File: src/rtl/counter_pkg.sv
// ----------------------------------------------------------------------------
// counter_pkg
// Shared types and helpers for the modulo-N counter and its tick prescaler.
//   dir_t   : count direction encoding of the up_dn input
//   mode_t  : limit behaviour encoding of the sat_mode input
//   div_of  : prescaler division ratio from clock and step frequencies
// ----------------------------------------------------------------------------
package counter_pkg;

    typedef enum logic {
        DIR_DOWN = 1'b0,
        DIR_UP   = 1'b1
    } dir_t;

    typedef enum logic {
        MODE_WRAP = 1'b0,
        MODE_SAT  = 1'b1
    } mode_t;

    // Returns 0 for a zero step rate so the elaboration check on DIV trips
    // instead of a divide-by-zero.
    function automatic int div_of(input int clk_hz, input int tick_hz);
        return (tick_hz > 0) ? (clk_hz / tick_hz) : 0;
    endfunction

endpackage

File: src/rtl/tick_gen.sv
// ----------------------------------------------------------------------------
// tick_gen
// Prescaler producing a registered single-cycle clock-enable pulse every DIV
// cycles. No derived clock is generated.
// Ports:
//   clk      in   system clock
//   rst      in   asynchronous active-high reset
//   clr      in   synchronous restart of the prescaler (pulse suppressed)
//   tick_out out  one-cycle pulse, high the cycle after the prescaler hit DIV-1
// ----------------------------------------------------------------------------
module tick_gen #(
    parameter int DIV = 8
) (
    input  logic clk,
    input  logic rst,
    input  logic clr,
    output logic tick_out
);

    // DIV = 1 still needs a 1-bit register; it simply stays at 0 and the
    // terminal compare is then always true, giving a tick every cycle.
    localparam int PW = (DIV > 1) ? $clog2(DIV) : 1;
    localparam logic [PW-1:0] LAST = PW'(DIV - 1);

    if (DIV < 1) begin : g_bad_div
        $error("tick_gen: DIV must be >= 1");
    end

    logic [PW-1:0] presc_reg;
    logic [PW-1:0] presc_next;
    logic          tick_reg;

    always_comb begin
        presc_next = (presc_reg == LAST) ? '0 : presc_reg + PW'(1);
    end

    always_ff @(posedge clk or posedge rst) begin
        if (rst) begin
            presc_reg <= '0;
            tick_reg  <= 1'b0;
        end else if (clr) begin
            presc_reg <= '0;
            tick_reg  <= 1'b0;
        end else begin
            presc_reg <= presc_next;
            tick_reg  <= (presc_reg == LAST);
        end
    end

    assign tick_out = tick_reg;

endmodule

File: src/rtl/mod_n_counter.sv
// ----------------------------------------------------------------------------
// mod_n_counter
// Modulo-N up/down counter stepped by an integrated tick prescaler.
// Ports:
//   clk       in   system clock
//   rst       in   asynchronous active-high reset
//   ena       in   count enable (prescaler runs regardless)
//   up_dn     in   1 = up, 0 = down
//   sat_mode  in   0 = wrap at limits, 1 = saturate at limits
//   clr       in   synchronous clear of count and prescaler
//   load      in   synchronous load strobe (beats a coincident step)
//   load_val  in   value to load, clamped to MODULUS-1
//   tick_out  out  registered prescaler pulse
//   count     out  current count
//   wrap      out  registered one-cycle wrap/borrow pulse, aligned with count
//   at_max    out  count == MODULUS-1 (combinational)
//   at_zero   out  count == 0 (combinational)
// ----------------------------------------------------------------------------
module mod_n_counter
    import counter_pkg::*;
#(
    parameter int CLK_HZ  = 100_000_000,
    parameter int TICK_HZ = 1,
    parameter int MODULUS = 12,
    parameter int WIDTH   = $clog2(MODULUS)
) (
    input  logic             clk,
    input  logic             rst,
    input  logic             ena,
    input  logic             up_dn,
    input  logic             sat_mode,
    input  logic             clr,
    input  logic             load,
    input  logic [WIDTH-1:0] load_val,
    output logic             tick_out,
    output logic [WIDTH-1:0] count,
    output logic             wrap,
    output logic             at_max,
    output logic             at_zero
);

    localparam int DIV = div_of(CLK_HZ, TICK_HZ);

    localparam logic [WIDTH-1:0] MAX_VAL = WIDTH'(MODULUS - 1);
    // One extra bit so MODULUS itself is representable when it is 2**WIDTH.
    localparam logic [WIDTH:0]   MOD_W1  = (WIDTH + 1)'(MODULUS);

    if (MODULUS < 2) begin : g_bad_mod
        $error("mod_n_counter: MODULUS must be >= 2");
    end
    if (DIV < 1) begin : g_bad_div
        $error("mod_n_counter: CLK_HZ/TICK_HZ must be >= 1");
    end

    logic             tick;
    logic [WIDTH-1:0] count_reg;
    logic [WIDTH-1:0] count_next;
    logic             wrap_reg;
    logic             wrap_next;
    logic [WIDTH-1:0] load_clamped;
    logic             step;

    tick_gen #(
        .DIV (DIV)
    ) u_tick_gen (
        .clk      (clk),
        .rst      (rst),
        .clr      (clr),
        .tick_out (tick)
    );

    assign step         = tick & ena;
    assign load_clamped = ({1'b0, load_val} >= MOD_W1) ? MAX_VAL : load_val;

    always_comb begin
        count_next = count_reg;
        wrap_next  = 1'b0;
        if (clr) begin
            count_next = '0;
        end else if (load) begin
            count_next = load_clamped;
        end else if (step) begin
            if (dir_t'(up_dn) == DIR_UP) begin
                if (count_reg != MAX_VAL) begin
                    count_next = count_reg + WIDTH'(1);
                end else if (mode_t'(sat_mode) == MODE_WRAP) begin
                    count_next = '0;
                    wrap_next  = 1'b1;
                end
            end else begin
                if (count_reg != '0) begin
                    count_next = count_reg - WIDTH'(1);
                end else if (mode_t'(sat_mode) == MODE_WRAP) begin
                    count_next = MAX_VAL;
                    wrap_next  = 1'b1;
                end
            end
        end
    end

    always_ff @(posedge clk or posedge rst) begin
        if (rst) begin
            count_reg <= '0;
            wrap_reg  <= 1'b0;
        end else begin
            count_reg <= count_next;
            wrap_reg  <= wrap_next;
        end
    end

    assign tick_out = tick;
    assign count    = count_reg;
    assign wrap     = wrap_reg;
    assign at_max   = (count_reg == MAX_VAL);
    assign at_zero  = (count_reg == '0);

endmodule

File: config.mk
export PLATFORM = asap7
export DESIGN_NAME = mod_n_counter
export DESIGN_NICKNAME = d
export VERILOG_FILES = /design/src/rtl/counter_pkg.sv /design/src/rtl/tick_gen.sv /design/src/rtl/mod_n_counter.sv
export SDC_FILE = /design/constraint.sdc
export NUM_CORES = 1
export LEC_CHECK = 0
export BUFFER_PORTS_ARGS = -buffer_cell BUFx2_ASAP7_75t_R
export CAP_MARGIN = 20
export CORE_ASPECT_RATIO = 0.9
export CORE_UTILIZATION = 49
export CORNER = TC
export CTS_BUF_LIST = BUFx16f_ASAP7_75t_R
export DETAILED_ROUTE_END_ITERATION = 8
export PLACE_DENSITY_LB_ADDON = 0.08
export SLEW_MARGIN = 10
export SYNTH_ARGS = -nofsm -noshare
export SYNTH_HDL_FRONTEND = slang
export SYNTH_SLANG_ARGS = --single-unit
File: constraint.sdc
# times in ps, capacitances in fF
create_clock -name clk -period 300 [get_ports clk]
set_input_delay 15 -clock clk [delete_from_list [all_inputs] [get_ports clk]]
set_output_delay 15 -clock clk [all_outputs]
set_load 3 [all_outputs]
==> results by group, run 1 <==
Logic synthesis
  – Largest family of logic cells by synthesized area: simple AND/OR/NAND/NOR gates
  – Most frequent cell after synthesis: DFFASRHQNx1
  – Synth cell count leaders: DFFASRHQNx1, AND3x1, INVx1, NAND2x1, OR3x1
  – Sequential fraction of the synthesis area: 0.464
  – Share of Yosys cell area claimed by the top area cell type: 0.464
  – Post-synth top area cell: DFFASRHQNx1
  – Netlist cell types: 33
  – Synth area leaders: DFFASRHQNx1, AND3x1, NAND2x1
  – Top FF cell, synth: DFFASRHQNx1
  – Synth Register Bits: 33
  – Simple-Gate Fraction of Synth Area: 0.330
  – Xor and xnor area share after synthesis: 0.0357
  – Complex-gate fraction of the synthesized area: 0.116
  – Mean Syn Cell Area: 0.144 um2
  – YS warnings: 1
  – Area of the mapped netlist: 27.0 um2
  – Syn Inst Count: 187
  – Adder-cell share of the synthesized area: 0
  – Asr flop ratio synth: 1.00

Finish
  – Post-layout util: 0.663
  – Max FFs per register: 27
  – Fill cells: 280
  – Ant diodes: 0
  – Share of cells above drive strength 1: 0.321
  – Area Growth Syn to Fin: 29.0%
  – Final net count: 275
  – Non-filler cells, final: 315
  – Post-route cell area: 34.8 um2

Timing
  – Count of pins over their slew limit: 0
  – Hold WS: 8.38 ps
  – Tcrit/Tclk final: 0.970
  – Slew @ Worst Pin: 120 ps
  – Tmin final: 291 ps
  – Rel. slew slack: 0.625
  – Final hold violations: 0
  – Fmax: 3440 MHz
  – Final setup fails: 0
  – Final worst slack: 9.07 ps
  – Layout Skew: 3.59 ps

Worst setup path
  – Setup crit start kind: register
  – Critical Path RT: 332 ps
  – Launch point of the worst reg-to-reg path: u_tick_gen.presc_reg[3]
  – CP Capture Type: register
  – Reg-to-reg slack, setup: 9 ps
  – Reg-to-Reg End: u_tick_gen.presc_reg[16]
  – Setup CP Type: reg -> reg
  – Crit path max fanout: 7
  – Worst Reg-to-Reg Cells: 7
  – Worst endpoint data arrival time: 323 ps

Global routing
  – Vias in the first global route: 1890
  – GRT Total Usage: 0.0731
  – First-pass GRT wire length: 829 um
  – Largest net degree at the start of global routing: 34
  – GR Overflow Total: 0

Floorplan
  – Die W: 9.82 um
  – DIE AREA: 88.8 um2
  – Initial Util: 0.514
  – Core Rows: 25
  – Core area: 52.5 um2
  – # IOs: 19
  – Die Ht: 9.04 um

Placed design
  – Pre-CTS setup slack: 3.31 ps
  – Placed cell count: 301
  – Post-DP Area: 32.4 um2
  – DP HPWL: 380 um
  – # port buffers: 18
  – Routability cong.: 0.570

Power and ir drop
  – Pleak: 26.9 nW
  – PD cells: 8840 nW/um2
  – Peak supply drop: 4.65 mV

Status
  – Status: finished clean

Route
  – Final wirelength: 524 um
  – First drt pass iteration count: 4
  – Post-route DRC: 0
  – DRT antenna net count: 0
  – Iter 0 DRT Violations: 61
  – Via Count: 2062
  – Vias per cell: 6.55
  – DR WL/cell: 1.66 um

Flow run
  – Max_cap viols: 0

Min path
  – Worst Hold Class: in -> async

Clock tree
  – Worst-path clk slew: 12 ps
  – Clk sinks: 33
  – H-tree lvl count: 2
  – CTS tree: done
  – # resized after CTS: 0
  – CTS buffer count: 5
  – Root buffer cell: BUFx16f
  – Maximum root-to-sink buffer count: 2
  – Worst skew pair latency: 41 ps
## worst max-delay path by stage
stage,start,endpoint,slack (ps),cells after the start
3_5_place_dp,u_tick_gen.presc_reg[4],u_tick_gen.presc_reg[20],3,5
5_1_grt,u_tick_gen.presc_reg[0],u_tick_gen.presc_reg[16],-0.1,7
6_report,u_tick_gen.presc_reg[3],u_tick_gen.presc_reg[16],9,7
2_1_floorplan,u_tick_gen.presc_reg[0],u_tick_gen.presc_reg[20],-11,6
3_3_place_gp,u_tick_gen.presc_reg[4],u_tick_gen.presc_reg[20],8,5
4_1_cts,u_tick_gen.presc_reg[4],u_tick_gen.presc_reg[20],0.8,5
## cells in the final DEF, fill, tap and decap left out, types with 5 or more instances in the layout
master       instances
TIEHIx1             33
NAND2x1             16
BUFx2               19
NOR2x1               8
DFFASRHQNx1         33
BUFx16f              5
OAI21x1              8
AND3x1              21
AND2x2               7
OR4x1                6
OA211x2              5
INVx1               16
AND4x1               8
OR3x1               15
BUFx3               27
XOR2x2               5
## cells by family (layout without fill, tap and decap cells)
kind of cell	count (synthesis)	in the layout
xor gates and xnor gates	6	6
AOI/OAI and AO/OA	27	27
and+or+nand+nor	95	96
other	1	33
DFF	33	33
buffers and inverters	25	70
## routing by layer
| layer | wire length [um] | vias to the layer above | GRT usage |
|---|---|---|---|
| M1 | - | 781 | - |
| M2 | 196 | 1124 | 0.160 |
| M3 | 265 | 138 | 0.150 |
| M4 | 45 | 19 | 0.0232 |
| M5 | 15 | 0 | 0.0223 |
| M6 | 0 | 0 | 0 |
| M7 | 0 | - | 0 |
## critical path, stage by stage (launching register included)
cell and delay [ps]:
DFFASRHQNx1 60, OR5x2 63, BUFx3 27, OR3x1 39, NOR2x1 19, AOI21x1 24, BUFx3 31, AND3x1 18
## metrics by stage
step,setup TNS [ps],power (mW)
final,0,0.308
after global routing,-0.118,0.317
after CTS,0,0.308
after detailed placement,0,0.126
after global placement,0,0.125
after floorplan,-21.8,0.116
## layout make-up
type	count	area, um2	share of cell area
Clock buffer	5	1.60	0.0461
Clock inverter	3	0.262	0.00754
Inverter	16	0.700	0.0201
Multi-Input combinational cell	129	13.1	0.376
Sequential cell	33	12.5	0.359
Tap cell	50	1.46	0.0419
Tie cell	33	1.44	0.0415
Timing Repair Buffer	46	3.75	0.108
## report_power, final
part / internal (mW) / leakage, nW / switching (mW)
logic: 0.0185 / 19.3 / 0.0245
clock network: 0.120 / 2.86 / 0.0615
registers: 0.0791 / 4.76 / 0.00424
## repair_timing
item	CTS	global route
setup buffers	0	4
hold endpoints to repair	0	1
hold buffers	0	1
setup endpoints to repair	0	10
(Power assumes the default switching activity.)
==> run 2, diff against run 1 <==
==> constraint.sdc (replaced) <==
# times in ps, capacitances in fF
create_clock -name clk -period 300 [get_ports clk]
set_input_delay 60 -clock clk [delete_from_list [all_inputs] [get_ports clk]]
set_output_delay 60 -clock clk [all_outputs]
set_load 3 [all_outputs]
==> run 2 against run 1 <==
Clock skew shrank 0.71 ps. Flip-flop and latch count stayed put. Critical path depth is 1 lower. Highest routed layer unchanged. Routed wire length down 0.57%. Non-clock buffer count shrank 1. Core utilization shrank 0.50 points. Critical path type unchanged. Worst setup slack got worse by 3.2 ps. Register-to-register slack got worse by 3 ps. Hold slack improved by 38 ps. Via count hardly changed. Count of clock-buffer cells in the layout stayed put. First-iteration DRC count down 25%. Largest cell class unchanged.
==> results by group, run 2 (synthesis results as in run 1) <==
Status
  – Status: finished clean

Clock tree
  – H-tree lvl count: 2 (unchanged)
  – # resized after CTS: 0 (unchanged)
  – Root buffer cell: BUFx16f
  – CTS buffer count: 5 (unchanged)
  – Worst skew pair latency: 40 ps (about the same)
  – Maximum root-to-sink buffer count: 2 (unchanged)
  – Worst-path clk slew: 11 ps (about the same)
  – CTS tree: done
  – Clk sinks: 33 (unchanged)

Floorplan
  – Core Rows: 25 (unchanged)
  – Initial Util: 0.514 (unchanged)
  – Die Ht: 9.04 um (unchanged)
  – Core area: 52.5 um2 (unchanged)
  – # IOs: 19 (unchanged)
  – Die W: 9.82 um (unchanged)
  – DIE AREA: 88.8 um2 (unchanged)

Route
  – M2 wire length: 199 um (+1.5%)
  – First drt pass iteration count: 4 (unchanged)
  – Final wirelength: 521 um (-0.57%)
  – DRT antenna net count: 0 (unchanged)
  – DR WL/cell: 1.66 um (about the same)
  – DR WL M4: 40 um (-11%)
  – M3 wire len: 265 um (unchanged)
  – Vias per cell: 6.58 (+0.59%)
  – Post-route DRC: 0 (unchanged)
  – Iter 0 DRT Violations: 46 (-25%)
  – Via Count: 2061 (-0.048%)

Power and ir drop
  – Switching fraction of total power: 0.285 (-0.00817)
  – Reg power frac: 0.277 (+0.006)
  – Combinational power share: 0.144 (+0.004)
  – Pleak: 26.8 nW (-0.52%)
  – Peak supply drop: 3.62 mV (-22%)
  – P_sw: 85.5 uW (-5.3%)
  – Power share of the clock group: 0.579 (-0.010)
  – PD cells: 8680 nW/um2 (-1.8%)
  – Int Power: 214 uW (-1.4%)

Timing
  – Tmin final: 294 ps (+3.24 ps)
  – Layout Skew: 2.87 ps (-0.712 ps)
  – Slew @ Worst Pin: 100 ps (-19.9 ps)
  – Total negative slack: 0 ps (unchanged)
  – Final worst slack: 5.83 ps (-3.24 ps)
  – RSZ-0062 raised after global routing: no
  – Rel. slew slack: 0.687 (+0.0623)
  – Final setup fails: 0 (unchanged)
  – Hold WS: 46.6 ps (+38.2 ps)
  – Final hold violations: 0 (unchanged)
  – Tcrit/Tclk final: 0.981 (+0.0108)
  – Fmax: 3400 MHz (-1.1%)
  – Count of pins over their slew limit: 0 (unchanged)

Worst setup path
  – Crit path max fanout: 12 (+5)
  – CP Capture Type: register
  – Setup crit start kind: register
  – Worst endpoint data arrival time: 314 ps (-9 ps)
  – Setup CP Type: reg -> reg
  – Reg-to-reg slack, setup: 6 ps (-3 ps)
  – Critical Path RT: 319 ps (-13 ps)

Finish
  – Area Growth Syn to Fin: 28.0%
  – Post-layout util: 0.658 (-0.00500)
  – Max FFs per register: 27 (unchanged)
  – Share of cells above drive strength 1: 0.316 (-0.00517)
  – Fill cells: 272 (-2.9%)
  – Ant diodes: 0 (unchanged)
  – Final net count: 273 (-0.73%)
  – Most frequent cells in the layout: DFFASRHQNx1, TIEHIx1, BUFx3

Global routing
  – GRT Total Usage: 0.0760 (+0.00288)
  – GR Overflow Total: 0 (unchanged)
  – Largest net degree at the start of global routing: 34 (unchanged)
  – Vias in the first global route: 1961 (+3.8%)
  – First-pass GRT wire length: 877 um (+5.8%)

Min path
  – Worst Hold Class: in -> reg

Placed design
  – DP HPWL: 389 um (+2.5%)
  – # port buffers: 18 (unchanged)
  – Pre-CTS setup slack: 5.96 ps (+2.65 ps)
  – Routability cong.: 0.572 (+0.32%)

Flow run
  – Max_cap viols: 0 (unchanged)
-- run 2: worst max-delay path, stage by stage (launching register included) --
cell and delay [ps]:
DFFASRHQNx1 59, OR5x2 60, OR3x2 53, BUFx3 29, OR3x1 32, NAND2x1 13, AND3x1 26
-- run 2: power by group through the flow --
stage | clock network, mW | logic (mW) | registers, mW
after CTS | 0.176 | 0.0430 | 0.0830
final | 0.174 | 0.0432 | 0.0830
after floorplan | 0 | 0.0322 | 0.0833
after global routing | 0.179 | 0.0454 | 0.0832
after global placement | 0 | 0.0419 | 0.0842
after detailed placement | 0 | 0.0428 | 0.0843
-- run 2: metrics by stage --
stage               instances  area, um2  total power, mW
finish                    313       34.5            0.300
global route              313       34.5            0.308
global placement          302       32.5            0.126
floorplan                 219       28.4            0.116
CTS                       310       34.3            0.301
detailed placement        302       32.5            0.127
-- run 2: cell type report --
type	count	area (um2)	area share
multi-input cells	128	13.0	0.376
flip-flops and latches	33	12.5	0.362
repair buffers	45	3.67	0.106
clock buffers	5	1.60	0.0464
well taps	50	1.46	0.0422
tie cells	33	1.44	0.0418
inverters	16	0.700	0.0203
clock inverters	3	0.160	0.00464
-- run 2: worst paths after layout --
check / end / from / depth (start not counted)
max reg2reg: u_tick_gen.presc_reg[17] / u_tick_gen.presc_reg[4] / 6
min in group asynchronous: u_tick_gen.presc_reg[13] / rst / 3
max: u_tick_gen.presc_reg[17] / u_tick_gen.presc_reg[4] / 6
max in group asynchronous: u_tick_gen.presc_reg[25] / rst / 3
min: wrap / ena / 2
min reg2reg: wrap / u_tick_gen.tick_out / 2
-- run 2: what timing repair did --
item,4_1_cts,5_1_grt
setup buffers,0,3
hold buffers,0,0
endpoints found under the setup margin,0,8
-- run 2: routing by layer --
layer,GRT usage,share of wire,vias to the layer above
M7,0,0,-
M6,0,0,0
M5,0.0193,0.031,0
M4,0.0191,0.077,19
M3,0.158,0.51,120
M2,0.172,0.38,1147
M1,-,-,775
==> run 3, diff against run 2 <==
clock period = 260 ps   (was 300 ps; I/O delays follow)
==> run 3 against run 2 <==
The run now ends with negative setup slack unresolved. Largest power group unchanged. Combinational power increased by 31%. Final cell count increased by 7.0%. Count of clock-buffer cells in the layout unchanged. Largest cell class unchanged. Total power increased by 19%.
==> results by group, run 3 (synthesis results as in run 1) <==
Clock tree
  – H-tree lvl count: 2 (unchanged)
  – Clk sinks: 33 (unchanged)
  – Root buffer cell: BUFx16f
  – Worst skew pair latency: 40 ps (about the same)
  – CTS tree: done
  – Worst-path clk slew: 10 ps (about the same)
  – CTS buffer count: 5 (unchanged)
  – Maximum root-to-sink buffer count: 2 (unchanged)

Power and ir drop
  – Pleak: 31.7 nW (+18%)
  – PD cells: 9670 nW/um2 (+11%)
  – Power Total: 357 uW (+19%)
  – Peak supply drop: 4.20 mV (+16%)

Min path
  – Hold Path Stages: 2 (unchanged)
  – Hold Path Origin: ena
  – Hold Crit Endpoint: wrap
  – Worst Hold Class: in -> reg

Global routing
  – First-pass GRT wire length: 923 um (+5.2%)
  – Largest net degree at the start of global routing: 34 (unchanged)
  – Vias in the first global route: 1975 (+0.71%)
  – GR Overflow Total: 0 (unchanged)
  – GRT Total Usage: 0.0815 (+0.00549)

Placed design
  – # port buffers: 18 (unchanged)
  – Pre-CTS setup slack: -46.1 ps (-52.1 ps)
  – Routability cong.: 0.597 (+4.3%)
  – DP HPWL: 406 um (+4.5%)

Finish
  – Share of cells above drive strength 1: 0.386 (+0.0704)
  – Most frequent cells in the layout: BUFx3, DFFASRHQNx1, TIEHIx1
  – Ant diodes: 0 (unchanged)
  – Area Growth Syn to Fin: 36.9%
  – Max FFs per register: 27 (unchanged)
  – Fill cells: 276 (+1.5%)
  – Final net count: 295 (+8.1%)
  – Leading cell type in the layout, fill and taps excluded: BUFx3

Worst setup path
  – Reg-to-Reg End: u_tick_gen.presc_reg[20]
  – Setup crit start kind: register
  – Crit path max fanout: 6 (-6)
  – Setup CP Type: reg -> reg
  – Reg-to-reg slack, setup: -35 ps (-40 ps)
  – Critical Path RT: 281 ps (-39 ps)
  – CP Capture Type: register
  – Worst Reg-to-Reg Cells: 5 (-1)
  – Launch point of the worst reg-to-reg path: u_tick_gen.presc_reg[4]
  – Worst endpoint data arrival time: 315 ps (about the same)

Timing
  – Slew @ Worst Pin: 103 ps (+2.91 ps)
  – Tmin final: 295 ps (+0.430 ps)
  – Layout Skew: 2.52 ps (-0.355 ps)
  – Final setup fails: 19 (+19)
  – Tcrit/Tclk final: 1.13 (+0.153)
  – Count of pins over their slew limit: 0 (unchanged)
  – RSZ-0062 raised after global routing: yes
  – Final worst slack: -34.6 ps (-40.4 ps)
  – Rel. slew slack: 0.678 (-0.00909)
  – Final hold violations: 0 (unchanged)
  – Total negative slack: -493 ps (-493 ps)
  – Fmax: 3390 MHz (-0.15%)

Route
  – Iter 0 DRT Violations: 32 (-30%)
  – First drt pass iteration count: 3 (-1)
  – Final wirelength: 564 um (+8.3%)
  – DR WL/cell: 1.68 um (+1.1%)
  – Post-route DRC: 0 (unchanged)
  – Via Count: 2184 (+6.0%)
  – Vias per cell: 6.52 (-0.99%)
  – DRT antenna net count: 0 (unchanged)

Flow run
  – Max_cap viols: 0 (unchanged)

Floorplan
  – Die W: 9.82 um (unchanged)
  – # IOs: 19 (unchanged)
  – Die Ht: 9.04 um (unchanged)
  – Core Rows: 25 (unchanged)
  – DIE AREA: 88.8 um2 (unchanged)
  – Core area: 52.5 um2 (unchanged)
  – Initial Util: 0.514 (unchanged)

Status
  – Status: finished with violations
  – Failing checks: negative setup slack
==> run 3: area by class of cell <==
type | instances | area (um2) | area share
Inverter | 16 | 0.714 | 0.0193
Clock inverter | 3 | 0.219 | 0.00592
Clock buffer | 5 | 1.60 | 0.0434
Sequential cell | 33 | 12.5 | 0.339
Multi-Input combinational cell | 129 | 13.3 | 0.359
Timing Repair Buffer | 66 | 5.74 | 0.155
Tap cell | 50 | 1.46 | 0.0395
Tie cell | 33 | 1.44 | 0.0391
==> run 3: routing by layer <==
metal / track usage / wire, um / vias to the layer above
M7: 0 / 0 / -
M6: 0 / 0 / 0
M5: 0.0228 / 13 / 0
M4: 0.0205 / 47 / 14
M3: 0.174 / 288 / 135
M2: 0.177 / 214 / 1214
M1: - / - / 821
==> run 3: per-stage QoR <==
| stage | cells | utilization | area [um2] | hold WS (ps) |
|---|---|---|---|---|
| finish | 335 | 0.704 | 36.9 | 38.5 |
| global route | 335 | 0.704 | 36.9 | 38.4 |
| CTS | 333 | 0.698 | 36.6 | 37.7 |
| detailed placement | 315 | 0.643 | 33.8 | 75.4 |
| global placement | 315 | 0.643 | 33.8 | 74.4 |
| floorplan | 219 | - | 28.5 | 59.8 |
==> run 3: worst max path at each step <==
stage / from / endpoint / slack, ps / cells past startpoint
after floorplan: u_tick_gen.presc_reg[0] / u_tick_gen.presc_reg[20] / -51 / 6
after global placement: u_tick_gen.presc_reg[4] / u_tick_gen.presc_reg[22] / -41 / 5
after detailed placement: u_tick_gen.presc_reg[4] / u_tick_gen.presc_reg[20] / -46 / 5
after CTS: u_tick_gen.presc_reg[0] / u_tick_gen.presc_reg[20] / -34 / 5
after global routing: u_tick_gen.presc_reg[4] / u_tick_gen.presc_reg[20] / -37 / 5
final: u_tick_gen.presc_reg[4] / u_tick_gen.presc_reg[20] / -35 / 5
==> run 3: critical path: stages, from the launching register on <==
cell	delay [ps]
DFFASRHQNx1	60
OR5x2	65
OR3x2	47
OR4x1	55
NAND2x1	17
AND3x2	29
==> run 3: what timing repair did <==
item	CTS	global route
resized for setup	2	5
pin swaps	20	20
setup buffers	9	3
setup endpoints to repair	18	24
cloned	1	0
hold buffers	0	0
==> run 3: where the power goes <==
part	internal, mW	switching [mW]	total (mW)	leakage, nW
combinational	0.0260	0.0308	0.0568	24.2
sequential	0.0914	0.00378	0.0952	4.76
clock	0.137	0.0683	0.205	2.79
